## config.mk

```make
export PLATFORM = asap7
export DESIGN_NAME = ctl_mpy_seq
export DESIGN_NICKNAME = d
export VERILOG_FILES = /design/src/rtl/ctl_mpy_seq.sv
export SDC_FILE = /design/constraint.sdc
export NUM_CORES = 1
export LEC_CHECK = 0
export ABC_AREA = 0
export BUFFER_PORTS_ARGS = -buffer_cell BUFx4_ASAP7_75t_R
export CAP_MARGIN = 30
export CORE_ASPECT_RATIO = 1.4
export CORE_MARGIN = 1
export CORE_UTILIZATION = 47
export CORNER = TC
export CTS_CLUSTER_SIZE = 16
export DETAILED_ROUTE_END_ITERATION = 12
export PLACE_DENSITY = 0.77
export SLEW_MARGIN = 20
export SYNTH_ARGS = -nofsm -noshare
export SYNTH_HDL_FRONTEND = slang
export SYNTH_SLANG_ARGS = --single-unit
```

## constraint.sdc

```tcl
# times in ps, capacitances in fF
create_clock -name eboxClk -period 250 [get_ports eboxClk]
set_input_delay 12.5 -clock eboxClk [delete_from_list [all_inputs] [get_ports eboxClk]]
set_output_delay 12.5 -clock eboxClk [all_outputs]
set_load 3 [all_outputs]
```

## src/rtl/ctl_mpy_seq.sv

```systemverilog
// ctl_mpy_seq: multiply/divide step sequencer driving EBOX AR/ARX/MQ controls
// through setup, N shift/add steps, a sign fixup and a completion pulse.
module ctl_mpy_seq #(
    parameter int STEPW = 6
) (
    input  logic             eboxClk,
    input  logic             eboxResetN,
    input  logic             mpyStart,
    input  logic             mpyDivide,
    input  logic [STEPW-1:0] mpySteps,
    input  logic             mpyAbort,
    input  logic             AD_00,
    output logic             CTL_AR00to08load,
    output logic             CTL_AR09to17load,
    output logic             CTL_ARRload,
    output logic             CTL_AR00to11clr,
    output logic             CTL_AR12to17clr,
    output logic             CTL_ARRclr,
    output logic [2:0]       CTL_ARL_SEL,
    output logic [2:0]       CTL_ARR_SEL,
    output logic [2:0]       CTL_ARXL_SEL,
    output logic [2:0]       CTL_ARXR_SEL,
    output logic             CTL_ARX_LOAD,
    output logic [1:0]       CTL_MQ_SEL,
    output logic [1:0]       CTL_MQM_SEL,
    output logic             CTL_MQM_EN,
    output logic             mpyBusy,
    output logic             mpyDone,
    output logic [STEPW-1:0] mpyCount,
    output logic             mpyQbit
);
    typedef enum logic [2:0] {IDLE, SETUP, LOOP, FIX, DONE} state_t;
    state_t state, state_nx;
    logic div;
    always_ff @(posedge eboxClk) begin
        if (!eboxResetN) begin
            state    <= IDLE;
            div      <= 1'b0;
            mpyCount <= '0;
            mpyQbit  <= 1'b0;
        end else begin
            state <= state_nx;
            if (state == IDLE && mpyStart) begin
                div      <= mpyDivide;
                mpyCount <= mpySteps;
            end else if (mpyAbort && state != IDLE) begin
                mpyCount <= '0;
            end else if (state == LOOP && mpyCount != '0) begin
                mpyCount <= mpyCount - 1'b1;
            end
            if (state == LOOP && div)
                mpyQbit <= ~AD_00;
        end
    end
    // Moore decode: every control is a function of state and the latched op only.
    always_comb begin
        state_nx = state;
        case (state)
            IDLE:    state_nx = mpyStart ? SETUP : IDLE;
            SETUP:   state_nx = (mpyCount != '0) ? LOOP : FIX;
            LOOP:    state_nx = (mpyCount == STEPW'(1)) ? FIX : LOOP;
            FIX:     state_nx = DONE;
            default: state_nx = IDLE;
        endcase
        if (mpyAbort && state != IDLE)
            state_nx = IDLE;
        CTL_AR00to08load = state == LOOP || state == FIX;
        CTL_AR09to17load = CTL_AR00to08load;
        CTL_ARRload      = CTL_AR00to08load;
        CTL_AR00to11clr  = state == SETUP;
        CTL_AR12to17clr  = CTL_AR00to11clr;
        CTL_ARRclr       = CTL_AR00to11clr;
        CTL_ARL_SEL      = state == LOOP ? (div ? 3'd2 : 3'd3) : state == FIX ? 3'd1 : 3'd0;
        CTL_ARR_SEL      = CTL_ARL_SEL;
        CTL_ARXL_SEL     = state == LOOP ? (div ? 3'd2 : 3'd3) : 3'd0;
        CTL_ARXR_SEL     = CTL_ARXL_SEL;
        CTL_ARX_LOAD     = state == SETUP || state == LOOP;
        CTL_MQ_SEL       = state == SETUP ? 2'd2 : state == LOOP ? (div ? 2'd3 : 2'd1) : 2'd0;
        CTL_MQM_SEL      = state == LOOP ? (div ? 2'd1 : 2'd2) : 2'd0;
        CTL_MQM_EN       = state == LOOP;
        mpyBusy          = state != IDLE;
        mpyDone          = state == DONE;
    end
endmodule

```

==> impl_metrics.yaml, run 1 <==
floorplanning:
  start_util: 0.501
  die_area_um2: 49.9
  io_pins: 45
  die_y_um: 7.97
  die_w_um: 6.26
  placementRows: 21
  core_area_um2: 23.9
grt:
  grt.overflow.total: 0
  grt_max_degree: 11
  track_usage: 0.0737
  grt_pass1_vias: 1034
  grt_pass1_wl_um: 441
pwr:
  p_total_mw: 0.306
  peakVddDrop_mv: 6.48
  leakage_nw: 17.4
  power.density_mw_per_mm2: 17800
setup_path:
  criticalPathCategory: "flip-flop to flip-flop"
  cp_slowest_cell: "DFFHQNx2"
  path_cells: "BUFx6f -> AND4x1 -> AO21x1 -> NOR2x1 -> OA211x2"
  rr_worst_depth: 5
  reg2reg_from: "state[0]"
  crit_buf_inv: 1
  worst_ep_required_time_ps: 287
  rr_endpoint: "mpyCount[4]"
  critPathMaxFanout: 7
  r2r_slack_ps: 8
  end_kind: "flip-flop"
  start_kind: "flip-flop"
  max_stage_delay_ps: 66
  path_delay_family: "compound AO/OA/AOI/OAI gates"
  crit_arrival_ps: 279
routing:
  viasPerCell: 5.66
  ant_nets: 0
  wl_per_cell_um: 1.53
  drcViolationCount: 0
  drtIter0Drc: 14
  vias: 1025
  dr.pass1.iters: 2
  routed_wl_um: 277
timing:
  final.setup.tns_ps: 0
  final-hold-violation-count: 0
  setup_violations: 0
  setup_ws_ps: 8.09
  finalCritPeriodShare: 0.968
  worstMarginPinSlew_ps: 74.6
  fmax_mhz: 4130
  relSlewSlack: 0.767
  rsz0062_at_grt: "true"
  drv_slew: 0
  layout_min_cycle_time_ps: 242
  finClkSkew_ps: 2.40
layout:
  drive_above_1_share: 0.597
  fillers: 129
  area_growth_pct: 43.4
  fin_nets: 152
  antenna_cells: 0
worst_hold_path:
  hold_class: "input port to flip-flop"
  hold_end: "mpyCount[1]"
  min_path_cells: 3
  hp-start: "mpySteps[1]"
synthesis:
  asyncSetResetFlopFracSynth: 0
  synthSimpleGateAreaFrac: 0.261
  synth_commonest_cells: "18 x BUFx2, 13 x INVx1, 11 x DFFHQNx1, 7 x AND3x1, 6 x OA211x2"
  synth_compound_area_frac: 0.228
  syn_area_per_cell_um2: 0.117
  synth_fa_ha_area_frac: 0
  synth_area_leaders: "DFFHQNx1 27%, BUFx2 11%, OA211x2 5.9%"
  seq_area_frac_synth: 0.268
  synth.cell_area_um2: 12.0
  synth_comb_area_leader: "simple AND/OR/NAND/NOR gates"
  ys_ff_latch: 11
  synth_cell_type_count: 28
  ys_warn_count: 1
  synth_top_area_frac: 0.268
  yosysTopAreaCell: "DFFHQNx1"
  synthesis.instances: 102
  ys.flop_type: "DFFHQNx1"
  synth_most_common_cell: "BUFx2"
  synth_xor_xnor_area_share: 0.0402
clocking:
  root_buffer: "BUFx2"
  cts_tree: "built"
  cts_max_level: 1
  cts_sinks: 11
  clk_latency_ps: 41
  clockBufferDepth: 2
  path_clk_slew_ps: 21
  cts_buffers: 3
placement:
  dp_slack_ps: 5.19
  dp_hpwl_um: 229
  globalplace.congestion: 0.506
  portBuffers: 40
run_status:
  status: "completed"
run:
  drv_cap: 0
## cell type report
type / count / area, um2 / area share
clock buffer: 4 / 0.292 / 0.0170
tap: 42 / 1.22 / 0.0714
inverter: 13 / 0.583 / 0.0340
multi-input combinational: 55 / 6.40 / 0.373
tie: 4 / 0.175 / 0.0102
timing repair buffer: 52 / 5.23 / 0.305
sequential: 11 / 3.24 / 0.189
## worst register-to-register path, stage delays in order, from the launching register on
cell	delay (ps)
DFFHQNx2	66
BUFx6f	24
AND4x1	34
AO21x1	39
NOR2x1	36
OA211x2	39
## sequential cells by signal, indices dropped and copies added (netlist names)
register,flops
mpyCount,6
state,3
mpyQbit,1
div,1
## cell families after synthesis
family	Yosys count
AO/OA/AOI/OAI	22
XOR/XNOR	3
buffers and inverters	35
flip-flops	11
other	1
AND/OR/NAND/NOR	30
## routing by layer
layer / vias up / routed length (um) / GRT usage
M2: 529 / 86 / 0.121
M6: 0 / 0 / 0
M1: 401 / - / -
M7: - / 0 / 0
M5: 0 / 20 / 0.0375
M4: 28 / 26 / 0.0345
M3: 67 / 142 / 0.164
## cells in the final DEF (no fill, tap or decap), types with 3 or more instances in the layout
cell type	count
DFFHQNx1	9
AND2x2	4
BUFx2	5
INVx1	12
BUFx3	9
AO22x1	3
OA21x2	4
OR3x1	5
AO21x1	3
OA211x2	6
AND3x1	6
AOI211x1	3
TIELOx1	4
NAND2x1	4
BUFx4	40
## worst max path at each step
| stage | to | depth (start not counted) | start |
|---|---|---|---|
| after floorplan | mpyCount[0] | 5 | mpyCount[1] |
| after global placement | mpyCount[2] | 4 | state[2] |
| after detailed placement | mpyCount[4] | 4 | state[2] |
| after CTS | CTL_MQ_SEL[1] | 5 | state[1] |
| after global routing | CTL_ARX_LOAD | 4 | state[0] |
| final | mpyCount[4] | 5 | state[0] |
## what timing repair did
| item | in CTS | in global routing |
|---|---|---|
| setup buffers | 4 | 0 |
| cloned | 0 | 0 |
| endpoints found under the setup margin | 4 | 2 |
| hold endpoints to repair | 0 | 1 |
| resized for setup | 2 | 3 |
| hold buffers | 0 | 1 |
## through the flow
stage	std cells	area, um2	utilization	hold slack [ps]
after floorplan	105	12.1	-	15.6
after global placement	172	16.2	0.678	48.3
after detailed placement	172	16.2	0.678	48.5
after CTS	180	17.0	0.711	1.15
after global routing	181	17.1	0.718	5.14
final	181	17.1	0.718	8.55
## report_power, final
part / switching [mW] / internal (mW)
Combinational: 0.0889 / 0.106
Sequential: 0.00751 / 0.0690
Clock: 0.0178 / 0.0162
Note: power is estimated with default switching activity, not from simulation.
==> run 2, diff against run 1 <==
--- a/config.mk
+++ b/config.mk
@@ -6,7 +6,7 @@
 export NUM_CORES = 1
 export LEC_CHECK = 0
 export ABC_AREA = 0
-export BUFFER_PORTS_ARGS = -buffer_cell BUFx4_ASAP7_75t_R
+export BUFFER_PORTS_ARGS = -buffer_cell BUFx2_ASAP7_75t_R
 export CAP_MARGIN = 30
 export CORE_ASPECT_RATIO = 1.4
 export CORE_MARGIN = 1
==> run 2 against run 1 <==
  * Global-route usage is 0.48 points lower
  * Sequential power is 0.5% higher
  * Clock power hardly changed
  * Clock skew is 0.057 ps higher
  * Die area stayed put
==> impl_metrics.yaml, run 2 (synthesis results as in run 1) <==
run_status:
  status: "completed"
grt:
  grt_max_degree: 11
  grt.overflow.total: 0
  grt_pass1_vias: 1016
  grt_pass1_wl_um: 414
  track_usage: 0.0689
timing:
  rsz0062_at_grt: "false"
  fmax_mhz: 4140
  layout_min_cycle_time_ps: 242
  setup_violations: 0
  relSlewSlack: 0.771
  final-hold-violation-count: 0
  finalCritPeriodShare: 0.967
  finClkSkew_ps: 2.46
  drv_slew: 0
  setup_ws_ps: 8.18
  final.setup.tns_ps: 0
  worstMarginPinSlew_ps: 73.2
placement:
  dp_slack_ps: 11.1
  place_inst: 173
  globalplace.congestion: 0.500
  portBuffers: 40
  dp_hpwl_um: 223
setup_path:
  r2r_slack_ps: 8
  path_cells: "BUFx6f -> NAND3x2 -> AO21x1 -> NOR2x1 -> OA211x2"
  criticalPathCategory: "flip-flop to flip-flop"
  max_stage_delay_ps: 73
  start_kind: "flip-flop"
  cp_slowest_cell: "DFFHQNx2"
  critPathMaxFanout: 7
  crit_arrival_ps: 279
  end_kind: "flip-flop"
  worst_ep_required_time_ps: 287
pwr:
  leakage_nw: 14.5
  peakVddDrop_mv: 6.10
  power.density_mw_per_mm2: 18100
  p_total_mw: 0.290
routing:
  wl_m3_um: 125
  wl_m2_um: 85
  wl_per_cell_um: 1.48
  drtIter0Drc: 13
  ant_nets: 0
  dr.pass1.iters: 3
  drcViolationCount: 0
  vias: 1003
  routed_wl_um: 266
  viasPerCell: 5.57
  top_layer_used: "M5"
  routed-wl-m4_um: 34
layout:
  reg_top3: "mpyCount x6, state x3"
  final_cell_mix: "46 x BUFx2, 12 x INVx1, 10 x DFFHQNx1, 7 x BUFx3"
  largest_reg_flops: 6
  fin_nets: 151
  final_util: 0.671
  top_register: "mpyCount"
  final_common_cell: "BUFx2"
  fillers: 146
  instances_no_fill: 180
  area_growth_pct: 34.0
  antenna_cells: 0
  drive_above_1_share: 0.587
run:
  drv_cap: 0
clocking:
  clockBufferDepth: 2
  cts_sinks: 11
  cts_buffers: 3
  cts_tree: "built"
  clk_latency_ps: 41
  path_clk_slew_ps: 21
  cts_max_level: 1
  root_buffer: "BUFx2"
floorplanning:
  die_y_um: 7.97
  core_area_um2: 23.9
  start_util: 0.501
  placementRows: 21
  io_pins: 45
  die_area_um2: 49.9
  die_w_um: 6.26
worst_hold_path:
  hold_class: "input port to flip-flop"
[run 2: area by class of cell]
type	instances	area (um2)	share of cell area
Tie cell	4	0.175	0.0109
Timing Repair Buffer	51	3.97	0.247
Sequential cell	11	3.22	0.201
Tap cell	42	1.22	0.0764
Multi-Input combinational cell	55	6.56	0.409
Inverter	13	0.583	0.0364
Clock buffer	4	0.292	0.0182
[run 2: routing by layer]
metal | track usage | up-vias
M7 | 0 | -
M2 | 0.124 | 513
M6 | 0 | 0
M3 | 0.142 | 67
M1 | - | 399
M4 | 0.0372 | 24
M5 | 0.0339 | 0
[run 2: what timing repair did]
item | 4_1_cts | 5_1_grt
setup buffers | 1 | 0
endpoints found under the setup margin | 2 | 3
endpoints found under the hold margin | 2 | 0
hold buffers | 2 | 0
gates resized for setup | 2 | 5
[run 2: worst paths after layout]
path / start / end / cells past startpoint
worst max-delay path: state[0] / mpyCount[0] / 5
worst min-delay path: mpyAbort / state[0] / 3
worst max register to register: state[0] / mpyCount[0] / 5
worst min register to register: mpyQbit / mpyQbit / 2
[run 2: critical path, delay by kind of cell (launching register included)]
kind	cells	cell delay, ps
flip-flops	1	73
AND/OR/NAND/NOR	2	54
AO/OA/AOI/OAI	2	83
buffers and inverters	1	27
[run 2: stage by stage]
stage / instance area, um2 / hold WS, ps
finish: 16.0 / 10.5
global route: 16.0 / 9.72
CTS: 15.8 / 10.2
detailed placement: 15.1 / 45.4
global placement: 15.1 / 45.0
floorplan: 12.1 / 15.6
[run 2: report_power, final]
part,leakage [nW],switching [mW],internal (mW),total (mW)
clock network,0.273,0.0179,0.0162,0.0341
logic,11.7,0.0885,0.0905,0.179
registers,2.52,0.00793,0.0690,0.0769
total,14.5,0.114,0.176,0.290
